===== config.mk =====
export PLATFORM = ihp-sg13g2
export DESIGN_NAME = uart_rx_ctrl_flat
export DESIGN_NICKNAME = d
export VERILOG_FILES = /design/src/rtl/uart_rx_ctrl_if.sv /design/src/rtl/uart_rx_ctrl.sv /design/src/flat_wrapper.sv
export SDC_FILE = /design/constraint.sdc
export NUM_CORES = 1
export LEC_CHECK = 0
export ABC_AREA = 1
export BUFFER_PORTS_ARGS = -buffer_cell sg13g2_buf_2
export CAP_MARGIN = 20
export CORE_MARGIN = 20
export CORE_UTILIZATION = 45
export CTS_CLUSTER_SIZE = 8
export DETAILED_ROUTE_END_ITERATION = 10
export GPL_TIMING_DRIVEN = 0
export PLACE_DENSITY_LB_ADDON = 0.12
export SYNTH_ARGS = -nofsm -noshare
export SYNTH_HDL_FRONTEND = slang
export SYNTH_SLANG_ARGS = --single-unit

===== constraint.sdc =====
create_clock -name clk -period 1.3 [get_ports clk]
set_input_delay 0.065 -clock clk [delete_from_list [all_inputs] [get_ports clk]]
set_output_delay 0.065 -clock clk [all_outputs]
set_load 0.05 [all_outputs]

===== src/rtl/uart_rx_ctrl_if.sv =====
// Downstream byte stream from the UART receive controller: valid/ready handshake.
// The master side (the controller) drives the head byte and its valid flag.
interface uart_rx_ctrl_if;
    logic [7:0] outData;
    logic       outValid;
    logic       outReady;

    modport master (output outData, output outValid, input  outReady);
    modport slave  (input  outData, input  outValid, output outReady);
endinterface


===== src/rtl/uart_rx_ctrl.sv =====
// UART receive-side controller: FWFT byte FIFO, sticky error flags, character timeout.
// Optional error counter port enabled by defining UART_RX_ERRCNT_EN.
module uart_rx_ctrl #(
    parameter int unsigned Depth        = 16,
    parameter int unsigned Oversample   = 16,
    parameter int unsigned TimeoutChars = 4
) (
    input  logic                     clk,
    input  logic                     reset,
    input  logic [7:0]               rxData,
    input  logic                     rxDone,
    input  logic                     rxErr,
    input  logic                     enable,
    uart_rx_ctrl_if.master           out_if,
    output logic [$clog2(Depth):0]   count,
    output logic                     overflow,
    output logic                     framingErr,
    input  logic                     clearFlags,
    output logic                     timeout
`ifdef UART_RX_ERRCNT_EN
    ,
    output logic [7:0]               errCount
`endif
);

    localparam int unsigned PtrW          = $clog2(Depth);
    localparam int unsigned CntW          = PtrW + 1;
    localparam int unsigned TimeoutCycles = TimeoutChars * 10 * Oversample;
    localparam int unsigned TmrW          = $clog2(TimeoutCycles + 1);

    typedef enum logic [1:0] {
        ST_IDLE  = 2'd0,
        ST_ARMED = 2'd1,
        ST_FIRED = 2'd2
    } tmr_state_e;

    logic [7:0]      mem_q [Depth];
    logic [PtrW-1:0] wr_ptr_q, wr_ptr_d;
    logic [PtrW-1:0] rd_ptr_q, rd_ptr_d;
    logic [CntW-1:0] count_q, count_d;
    logic            valid_q, valid_d;
    logic            overflow_q, overflow_d;
    logic            framing_q, framing_d;
    logic            timeout_q, timeout_d;
    logic [TmrW-1:0] tmr_q, tmr_d;
    tmr_state_e      state_q, state_d;

    logic push_req_c;
    logic pop_c;
    logic full_c;
    logic store_c;
    logic drop_c;

    // A push request while full is still stored if the head leaves in the same cycle.
    always_comb begin
        push_req_c = rxDone & enable & ~rxErr;
        pop_c      = valid_q & out_if.outReady;
        full_c     = (count_q == CntW'(Depth));
        store_c    = push_req_c & (~full_c | pop_c);
        drop_c     = push_req_c & full_c & ~pop_c;
    end

    always_comb begin
        wr_ptr_d   = wr_ptr_q;
        rd_ptr_d   = rd_ptr_q;
        count_d    = count_q;
        overflow_d = overflow_q;
        framing_d  = framing_q;

        if (store_c) wr_ptr_d = wr_ptr_q + PtrW'(1);
        if (pop_c)   rd_ptr_d = rd_ptr_q + PtrW'(1);

        case ({store_c, pop_c})
            2'b10:   count_d = count_q + CntW'(1);
            2'b01:   count_d = count_q - CntW'(1);
            default: count_d = count_q;
        endcase
        valid_d = (count_d != CntW'(0));

        // Set events take priority over a same-cycle clear.
        overflow_d = drop_c | (overflow_q & ~clearFlags);
        framing_d  = rxErr  | (framing_q  & ~clearFlags);
    end

    // Character-timeout FSM; only receive activity restarts the idle count.
    always_comb begin
        state_d   = state_q;
        tmr_d     = tmr_q;
        timeout_d = 1'b0;
        case (state_q)
            ST_IDLE: begin
                tmr_d = TmrW'(0);
                if (store_c) state_d = ST_ARMED;
            end
            ST_ARMED: begin
                if (count_d == CntW'(0)) begin
                    state_d = ST_IDLE;
                    tmr_d   = TmrW'(0);
                end else if (push_req_c) begin
                    tmr_d = TmrW'(0);
                end else if (tmr_q == TmrW'(TimeoutCycles - 1)) begin
                    timeout_d = 1'b1;
                    state_d   = ST_FIRED;
                    tmr_d     = TmrW'(0);
                end else begin
                    tmr_d = tmr_q + TmrW'(1);
                end
            end
            ST_FIRED: begin
                tmr_d = TmrW'(0);
                if (count_d == CntW'(0)) begin
                    state_d = ST_IDLE;
                end else if (push_req_c) begin
                    state_d = ST_ARMED;
                end
            end
            default: begin
                state_d = ST_IDLE;
                tmr_d   = TmrW'(0);
            end
        endcase
    end

`ifdef UART_RX_ERRCNT_EN
    logic [7:0] err_cnt_q, err_cnt_d;
    logic       err_inc_c;

    always_comb begin
        err_inc_c = rxErr | drop_c;
        err_cnt_d = err_cnt_q;
        if (clearFlags) begin
            err_cnt_d = err_inc_c ? 8'd1 : 8'd0;
        end else if (err_inc_c && (err_cnt_q != 8'hFF)) begin
            err_cnt_d = err_cnt_q + 8'd1;
        end
    end

    always_ff @(posedge clk) begin
        if (reset) err_cnt_q <= 8'd0;
        else       err_cnt_q <= err_cnt_d;
    end

    assign errCount = err_cnt_q;
`endif

    always_ff @(posedge clk) begin
        if (reset) begin
            wr_ptr_q   <= '0;
            rd_ptr_q   <= '0;
            count_q    <= '0;
            valid_q    <= 1'b0;
            overflow_q <= 1'b0;
            framing_q  <= 1'b0;
            timeout_q  <= 1'b0;
            tmr_q      <= '0;
            state_q    <= ST_IDLE;
        end else begin
            wr_ptr_q   <= wr_ptr_d;
            rd_ptr_q   <= rd_ptr_d;
            count_q    <= count_d;
            valid_q    <= valid_d;
            overflow_q <= overflow_d;
            framing_q  <= framing_d;
            timeout_q  <= timeout_d;
            tmr_q      <= tmr_d;
            state_q    <= state_d;
        end
    end

    // Storage needs no reset; pointers and count define what is valid.
    always_ff @(posedge clk) begin
        if (store_c && !reset) mem_q[wr_ptr_q] <= rxData;
    end

    assign out_if.outData  = mem_q[rd_ptr_q];
    assign out_if.outValid = valid_q;
    assign count           = count_q;
    assign overflow        = overflow_q;
    assign framingErr      = framing_q;
    assign timeout         = timeout_q;

endmodule


===== src/flat_wrapper.sv =====
// flat-port wrapper written by rule: the top's interface ports become plain ports
module uart_rx_ctrl_flat 
#(
    parameter int unsigned Depth        = 16,
    parameter int unsigned Oversample   = 16,
    parameter int unsigned TimeoutChars = 4
)
  (clk, reset, rxData, rxDone, rxErr, enable, count, overflow, framingErr, clearFlags, timeout, out_if_outData, out_if_outValid, out_if_outReady);
  uart_rx_ctrl_if out_if_i ();
  input  logic clk;
  input  logic reset;
  input  logic [7:0] rxData;
  input  logic rxDone;
  input  logic rxErr;
  input  logic enable;
  output logic [$clog2(Depth):0] count;
  output logic overflow;
  output logic framingErr;
  input  logic clearFlags;
  output logic timeout;
  output wire logic [$bits(out_if_i.outData)-1:0] out_if_outData;
  output wire logic [$bits(out_if_i.outValid)-1:0] out_if_outValid;
  input wire logic [$bits(out_if_i.outReady)-1:0] out_if_outReady;
  assign out_if_outData = out_if_i.outData;
  assign out_if_outValid = out_if_i.outValid;
  assign out_if_i.outReady = out_if_outReady;
  uart_rx_ctrl #(.Depth(Depth), .Oversample(Oversample), .TimeoutChars(TimeoutChars)) u_core (.clk(clk), .reset(reset), .rxData(rxData), .rxDone(rxDone), .rxErr(rxErr), .enable(enable), .out_if(out_if_i), .count(count), .overflow(overflow), .framingErr(framingErr), .clearFlags(clearFlags), .timeout(timeout));
endmodule

==> results of run 1 <==
[cells in the final DEF (no fill, tap or decap), types with 2 or more instances in the layout]
master         count
nand2_2           52
dfrbpq_1         150
buf_2             70
buf_8             87
dlygate4sd3_1      5
buf_4             19
inv_2              9
nor3_1             4
inv_1             76
buf_1            110
o21ai_1          183
a21oi_2            8
a21oi_1           54
nand3_1           79
xnor2_1            3
nand2b_1           7
nor4_2             7
and2_1             6
nor3_2             7
nor2_2            17
nor2_1            24
nand4_1            2
dfrbpq_2          11
tiehi            161
inv_4              4
nand2_1          159
a22oi_1            5
buf_16            45
[layer usage]
metal | GRT usage (%) | up-vias | share of wire (%) | wire, µm
Metal4 | 0.489 | 8 | 6.7 | 2610
Metal3 | 16.2 | 345 | 42 | 16300
Metal2 | 27.5 | 3675 | 51 | 19700
Metal1 | - | 3925 | - | -
Metal5 | 0 | - | 0.16 | 61
[flip-flops by register name, indices dropped and copies added (netlist names), named ones only]
register / count
u_core.overflow: 1
u_core.timeout: 1
u_core.mem_q: 128
u_core.framingErr: 1
u_core.state_q: 2
u_core.count: 5
u_core.out_if.outValid: 1
u_core.wr_ptr_q: 4
u_core.rd_ptr_q: 4
u_core.tmr_q: 10
[area by class of cell]
class	instances	share of cell area [%]
Sequential cell	161	37.4
Tie cell	161	5.53
Buffer	62	4.89
Clock inverter	1	0.0257
Timing Repair Buffer	223	15.8
Inverter	89	2.61
Clock buffer	51	7.18
Multi-Input combinational cell	619	26.6
[worst max-delay path by stage]
stage	startpoint	end	slack [ps]	cells past startpoint
6_report	u_core.count[3]	u_core.tmr_q[2]	-370	17
3_5_place_dp	u_core.count[2]	u_core.tmr_q[2]	-520	15
3_3_place_gp	u_core.out_if.outValid	u_core.mem_q[4][4]	-290	10
5_1_grt	flip-flop	out_if_outData[2]	-480	9
4_1_cts	flip-flop	out_if_outData[4]	-350	9
2_1_floorplan	u_core.out_if.outValid	u_core.tmr_q[2]	-140	14
[timing repair]
| action | CTS | global route |
|---|---|---|
| hold buffers | 5 | 0 |
| setup buffers | 157 | 38 |
| resized for setup | 276 | 90 |
| setup endpoints to repair | 150 | 156 |
| endpoints found under the hold margin | 4 | 0 |
| pin swaps | 47 | 35 |
[stage by stage]
stage | utilization (%) | std cells | setup WS [ps] | hold slack [ps]
finish | 68.3 | 1367 | -367 | 63.3
global route | 68.3 | 1367 | -484 | 21.2
CTS | 66.6 | 1376 | -351 | 37.5
detailed placement | 52.2 | 1178 | -516 | 259
global placement | 51.0 | 1128 | -287 | 254
floorplan | - | 1098 | -136 | 172
[cells by family (layout without fill, tap and decap cells)]
kind of cell	Yosys count	after routing	share of synthesized area (%)
DFF	161	161	55.1
other	1	161	0.0507
xor gates and xnor gates	3	3	0.304
and+or+nand+nor	366	366	21.4
AOI/OAI and AO/OA	250	250	15.9
buffers and inverters	157	426	7.20
[critical path, cell delays in order (launching register included)]
cell	delay [ps]
dfrbpq_2	190
inv_4	30
nand2_2	60
nor2_2	90
nand2_2	80
nand3_1	80
buf_1	100
nor2_2	30
buf_1	60
nand2_1	40
nand3_1	120
nand2_2	70
nor2_2	60
nand2_2	40
nand4_1	150
buf_4	150
buf_16	80
nor4_2	80
[power groups by stage]
stage | sequential (mW) | combinational (mW) | clock (mW)
finish | 7.10 | 1.84 | 5.38
global route | 7.11 | 1.99 | 5.64
CTS | 7.09 | 1.75 | 5.40
detailed placement | 7.14 | 1.29 | 0
global placement | 7.14 | 1.23 | 0
floorplan | 7.19 | 0.814 | 0
==> impl_metrics.toml, run 1 <==
[outcome]
status = "finished, violations left"
violations = "fanout limit, setup timing"

[cells_and_area]
drive_gt1_share_pct = 24.7
multi_input_area_um2 = 5620
antennaDiodeCount = 0
num-fill-cells = 1450
fin_area_um2 = 21100
seqCellArea_um2 = 7910
syn_to_final_growth_pct = 47.6
nets = 1381

[sta]
fin_setup_tns_ps = -32280
finalWorstSetupSlack_ps = -367
post-route-min-period_ps = 1670
rsz0062_at_grt = "yes"
fin_crit_sh_pct = 128
fin_skew_ps = 10.9
maxSlewHeadroom_pct = 86.7
hold_violations = 0
drv_fanout = 1
slew_viol_final = 0
fmax_mhz = 600
finalSetupViolCount = 151
worst_pin_slew_ps = 333

[power_and_ir_drop]
netSwitchingPower_mw = 2.90
p_int_mw = 11.4
switching_share_pct = 20.3
p_seq_share_pct = 49.6
power.total_mw = 14.3
powerDensity_nw_per_um2 = 677
combPwrFrac_pct = 12.8
p_leak_nw = 790
p_clk_share_pct = 37.6
peakVddDrop_uv = 16900

[worst_hold_path]
hold_start = "rxData[7]"
holdCritPathClass = "in2reg"
holdPathStages = 3
min_to = "u_core.mem_q[2][7]"

[clocking]
cts_buffers = 49
cts-root-buf = "buf_8"
clkSlewWorstSetupHoldPaths_ps = 30
clkSinkCount = 161
clk_latency_ps = 380
tritoncts = "done"
htree_levels = 5
cts_buffer_depth = 3

[critical_path]
worstPathArrival_ps = 1900
worstRegToRegCells = 17
r2r_setup_slack_ps = -370
required_ps = 1530
worstSetupPathType = "reg2reg"
cp-end-kind = "flip-flop"
start_kind = "flip-flop"
r2r_start = "u_core.count[3]"
crit_path_max_fanout = 8
rr_endpoint = "u_core.tmr_q[2]"

[detailed_routing]
wl_mm = 38.7
first_iter_violations = 587
drcViolationCount = 0
via_per_inst = 5.82
vias = 7953
ant_nets = 0
routedWlPerCell_um = 28.3
drt_pass1_iterations = 4

[floorplan]
die_area_um2 = 47700
core_um2 = 31000
pin_count = 32
taps = 0
fp.dieH_um = 218
rows = 46
die_w_um = 218
start_util_pct = 46.3

[logic_synthesis]
ys_top_cells_by_area = "dfrbpq_1 55%, o21ai_1 12%, nand2_1 10%, nand3_1 5.0%, a21oi_1 3.9%"
ys_types = 27
synth_seq_cells = 161
yosysMostFrequentCell = "nand2_1"
ys_seq_area_share_pct = 55.1
synth_cells = 938
synth_top_area_share_pct = 55.1
ys.flop_type = "dfrbpq_1"
synthTopCellsByCount = "199 x nand2_1, 183 x o21ai_1, 161 x dfrbpq_1"
syn_area_per_cell_um2 = 15.3
synth_area_um2 = 14300
yosys_warnings = 1
yosysTopAreaCell = "dfrbpq_1"

[placement]
gp_congestion = 0.482
place_area_um2 = 16200
hpwlAfterDp_mm = 26.2
io_buffers = 30

[global_route]
antenna_found_initial = 0
grt_pass1_vias = 7874
grt_first_pass_wirelength_mm = 57.1
grt_max_degree = 17
track_usage_pct = 10.7
grt-ovfl-total = 0

[flow_run]
cap_viol_max_count = 0
(Power assumes the default switching activity.)
==> inputs of run 2 (changes only) <==
ABC_AREA = unset   (was 1)
==> run 2 against run 1 <==
  * The run still ends with fanout limit, setup timing unresolved
  * Register-to-register slack better by 300 ps
  * Non-clock buffer count fell by 137
  * Hold slack gained 12 ps
  * Clock-buffer cell count is 1 lower
  * Cell area fell by 14%
  * Critical endpoint is now out_if_outData[0]
==> impl_metrics.toml, run 2 <==
[logic_synthesis]
synthTopCellsByCount = "161 x dfrbpq_1, 122 x mux2_1, 40 x mux4_1"
ys_types = 36
ys.flop_type = "dfrbpq_1"
yosysTopAreaCell = "dfrbpq_1"
yosys_warnings = 1
yosysMostFrequentCell = "dfrbpq_1"
synth_seq_cells = 161
syn_area_per_cell_um2 = 25.7
synth_area_um2 = 14000
ys_top_cells_by_area = "dfrbpq_1 56%, mux2_1 16%, mux4_1 11%, nor2_1 1.8%, buf_8 1.7%"
synth_cells = 547
ys_seq_area_share_pct = 56.2
synth_top_area_share_pct = 56.2

[power_and_ir_drop]
p_clk_share_pct = 35.7
combPwrFrac_pct = 15.5
powerDensity_nw_per_um2 = 813
peakVddDrop_uv = 9360
p_leak_nw = 919
switching_share_pct = 19.4
p_int_mw = 12.0
netSwitchingPower_mw = 2.87
p_seq_share_pct = 48.7

[floorplan]
taps = 0
core_um2 = 30600
pin_count = 32
rows = 46
die_w_um = 217
fp.dieH_um = 217
die_area_um2 = 46900
start_util_pct = 45.8

[global_route]
grt-ovfl-total = 0
grt_pass1_vias = 5326
antenna_found_initial = 0
grt_first_pass_wirelength_mm = 40.1
grt_max_degree = 17
track_usage_pct = 7.65

[cells_and_area]
multi_input_area_um2 = 5480
largest_reg_flops = 128
seqCellArea_um2 = 7900
mostFrequentLayoutCells = "161 x tiehi, 152 x dfrbpq_1, 122 x mux2_1"
post-route-util_pct = 59.6
layout_commonest_cell = "tiehi"
drive_gt1_share_pct = 21.1
regMostFlops = "u_core.mem_q"
syn_to_final_growth_pct = 30.2
finalNonFillerCells = 850
antennaDiodeCount = 0
nets = 865
num-fill-cells = 1477

[sta]
hold_violations = 0
fin_skew_ps = 4.77
post-route-min-period_ps = 1490
whs_ps = 75.1
slew_viol_final = 0
fmax_mhz = 670
maxSlewHeadroom_pct = 83.9
finalWorstSetupSlack_ps = -192
finalSetupViolCount = 104
worst_pin_slew_ps = 404
fin_crit_sh_pct = 115
rsz0062_at_grt = "yes"
drv_fanout = 1

[placement]
hpwlAfterDp_mm = 17.5
io_buffers = 23
dp_cells = 750
gp_congestion = 0.508

[outcome]
violations = "fanout limit, setup timing"
status = "finished, violations left"

[critical_path]
start_kind = "flip-flop"
worstPathArrival_ps = 1430
cp-end-kind = "primary output"
worstSetupPathType = "reg2out"
crit_path_max_fanout = 8
required_ps = 1240

[clocking]
clkSlewWorstSetupHoldPaths_ps = 30
clk_latency_ps = 370
tritoncts = "done"
cts-root-buf = "buf_8"
cts_buffers = 49
cts_buffer_depth = 3
clkSinkCount = 161
htree_levels = 5

[worst_hold_path]
holdCritPathClass = "in2reg"

[flow_run]
cap_viol_max_count = 0

[detailed_routing]
ant_nets = 0
wl_mm = 26.7
first_iter_violations = 248
drcViolationCount = 0
via_per_inst = 5.89
vias = 5007
drt_pass1_iterations = 4
routedWlPerCell_um = 31.4
==> run 2: path summary, 6_finish.rpt <==
kind | start | end | slack, ps | cells past startpoint
min | enable | u_core.state_q[1] | 80 | 5
max | flip-flop | out_if_outData[0] | -190 | 5
min reg2reg | u_core.mem_q[9][3] | u_core.mem_q[9][3] | 320 | 1
max reg2reg | u_core.count[0] | u_core.tmr_q[6] | -70 | 10
==> run 2: kinds of logic (layout without fill, tap and decap cells) <==
family                    count (synthesis)  in the layout  synth area share, %
other                                     1            161               0.0517
xor gates and xnor gates                 18             18                 1.86
AOI/OAI and AO/OA                        18             18                 1.28
and+or+nand+nor                         115            115                 7.40
muxes                                   169            169                 27.6
buffers and inverters                    65            208                 5.57
DFF                                     161            161                 56.2
==> run 2: final cells by class <==
| cell class | instances | share of cell area [%] |
|---|---|---|
| plain buffers | 50 | 4.79 |
| clock buffers | 50 | 8.27 |
| clock inverters | 1 | 0.0298 |
| repair buffers | 98 | 6.91 |
| multi-input cells | 320 | 30.0 |
| flip-flops and latches | 161 | 43.3 |
| inverters | 9 | 0.338 |
| tie cells | 161 | 6.40 |
==> run 2: layer usage <==
layer   routed length (µm)  vias to the layer above  part of all wire, %  GRT usage (%)
Metal1                   -                     2583                    -              -
Metal2               14300                     2318                   54           19.4
Metal3               11500                      106                   43           12.0
Metal5                   0                        -                    0              0
Metal4                 818                        0                  3.1         0.0934
==> run 2: timing repair <==
action | 4_1_cts | 5_1_grt
endpoints found under the hold margin | 52 | 0
hold buffers | 12 | 0
setup buffers | 34 | 19
setup endpoints to repair | 150 | 132
gates resized for setup | 90 | 27
pin swaps | 25 | 14
==> run 2: per-stage QoR <==
stage	power (mW)	cell area [µm²]	TNS, ps	setup slack (ps)
after floorplan	8.63	15200	-1840	-103
after CTS	14.8	18100	-1990	-207
after global routing	15.3	18300	-11360	-277
final	14.8	18300	-3740	-192
after global placement	9.04	15400	-24290	-397
after detailed placement	9.09	15600	-31830	-537
==> run 2: power by group through the flow <==
stage	logic (mW)	clock network (mW)	registers, mW
6_report	2.31	5.31	7.23
5_1_grt	2.47	5.59	7.25
3_3_place_gp	1.77	0	7.26
3_5_place_dp	1.82	0	7.27
2_1_floorplan	1.28	0	7.35
4_1_cts	2.20	5.37	7.24
==> run 2: critical path, stage by stage, from the launching register on <==
cell and delay (ps):
dfrbpq_2 260, buf_8 110, buf_16 90, mux4_1 230
mux4_1 240, buf_8 120
==> inputs of run 3 (changes only) <==
CORE_MARGIN = 17   (was 20)
GPL_TIMING_DRIVEN = 1   (was 0)
==> run 3 against run 2 <==
  * The run still ends with fanout limit, setup timing unresolved
  * Combinational power down 4%
  * Clock-buffer cell count unchanged
  * Critical path type unchanged
  * First-iteration DRC count down 6.9%
  * Global-route usage down 0.42 points
  * Setup slack better by 84 ps
  * Maximum frequency up 6.0%
  * Sequential cell count unchanged
  * Power down 0.95%
  * Via count down 2.8%
  * Clock skew up 1.7 ps
  * Register-to-register slack better by 60 ps
==> impl_metrics.toml, run 3 (synthesized netlist as in run 2, its figures left out) <==
[cells_and_area]
post-route-util_pct = 59.7
syn_to_final_growth_pct = 30.3
layout_commonest_cell = "tiehi"
mostFrequentLayoutCells = "161 x tiehi, 153 x dfrbpq_1, 122 x mux2_1"
largest_reg_flops = 128
fin_area_um2 = 18300
drive_gt1_share_pct = 21.9
antennaDiodeCount = 0
regMostFlops = "u_core.mem_q"
nets = 872

[sta]
hold_violations = 0
fin_crit_sh_pct = 108
worst_pin_slew_ps = 369
fin_setup_tns_ps = -664
finalSetupViolCount = 14
finalWorstSetupSlack_ps = -108
post-route-min-period_ps = 1410
maxSlewHeadroom_pct = 85.3
slew_viol_final = 0
fin_skew_ps = 6.50
rsz0062_at_grt = "yes"
fmax_mhz = 710
whs_ps = 140
drv_fanout = 1

[clocking]
cts-root-buf = "buf_8"
clk_latency_ps = 370
clkSinkCount = 161
tritoncts = "done"
htree_levels = 5
cts_buffers = 49
cts_buffer_depth = 3
clkSlewWorstSetupHoldPaths_ps = 30

[power_and_ir_drop]
peakVddDrop_uv = 12400
powerDensity_nw_per_um2 = 804
p_leak_nw = 913

[floorplan]
fp.dieH_um = 211
pin_count = 32
die_area_um2 = 44300
die_w_um = 211
taps = 0
rows = 46
core_um2 = 30600
start_util_pct = 45.8

[flow_run]
cap_viol_max_count = 0

[placement]
hpwlAfterDp_mm = 16.8
gp_congestion = 0.513
io_buffers = 31
pre_cts_slack_ps = -158
place_area_um2 = 15800

[worst_hold_path]
hold_start = "out_if_outReady"
holdCritPathClass = "in2reg"

[critical_path]
worstPathCellList = "buf_8 > buf_8 > mux4_1 > mux4_1 > buf_8"
cp-end-kind = "primary output"
r2r_start = "u_core.count[4]"
start_kind = "flip-flop"
required_ps = 1240
worstPathArrival_ps = 1340
worstSetupPathType = "reg2out"
cp_top_family = "multiplexers"
critPathBufInv = 3
crit_top_cell = "buf_8"
crit_path_max_fanout = 6
cpMaxStageDelayCell = "mux4_1"
cpPeakStageDelay_ps = 240

[detailed_routing]
via_per_inst = 5.68
routedWlPerCell_um = 27.5
first_iter_violations = 231
wl_mm = 23.5
drt_pass1_iterations = 4
vias = 4865
drcViolationCount = 0
ant_nets = 0

[outcome]
violations = "fanout limit, setup timing"
status = "finished, violations left"

[global_route]
antenna_found_initial = 0
grt-ovfl-total = 0
grt_max_degree = 17
grt_pass1_vias = 5256
grt_first_pass_wirelength_mm = 36.6
track_usage_pct = 7.23
[run 3: tightest hold or removal path: stages]
cell and delay (ps):
buf_2 60, nand2_1 60, a21oi_2 70, buf_1 110, xnor2_1 80, nor2_1 30
[run 3: worst paths after layout]
check | end | slack [ps] | cells after the start
setup / recovery | out_if_outData[0] | -110 | 5
hold / removal | u_core.wr_ptr_q[0] | 140 | 6
setup reg to reg | u_core.mem_q[15][7] | -10 | 9
hold reg to reg | u_core.mem_q[12][6] | 310 | 1
[run 3: layer usage]
| metal | global-route usage [%] | vias to the layer above | share of wire (%) | wire, µm |
|---|---|---|---|---|
| Metal5 | 0 | - | 0.10 | 24 |
| Metal4 | 0.309 | 7 | 1.7 | 391 |
| Metal3 | 11.5 | 65 | 44 | 10300 |
| Metal2 | 17.9 | 2201 | 55 | 12900 |
| Metal1 | - | 2592 | - | - |
[run 3: cell type report]
cell class,count,area [µm²]
tie,161,1170
clock inverter,1,5.44
timing repair buffer,155,2150
multi-input combinational,320,5480
clock buffer,50,1510
inverter,9,61.7
sequential,161,7900
fill,1500,12400
[run 3: through the flow]
| stage | power (mW) | std cells |
|---|---|---|
| CTS | 14.6 | 844 |
| floorplan | 8.63 | 707 |
| global route | 15.2 | 857 |
| detailed placement | 9.08 | 774 |
| global placement | 9.06 | 774 |
| finish | 14.7 | 857 |
[run 3: report_power, final]
part	internal [mW]	switching [mW]
clock	3.66	1.63
sequential	7.10	0.109
combinational	1.16	1.05
[run 3: timing repair]
item | 4_1_cts | 5_1_grt
hold endpoints to repair | 36 | 0
hold buffers | 11 | 0
gates resized for setup | 36 | 57
pin swaps | 5 | 24
endpoints found under the setup margin | 107 | 136
setup buffers | 8 | 15
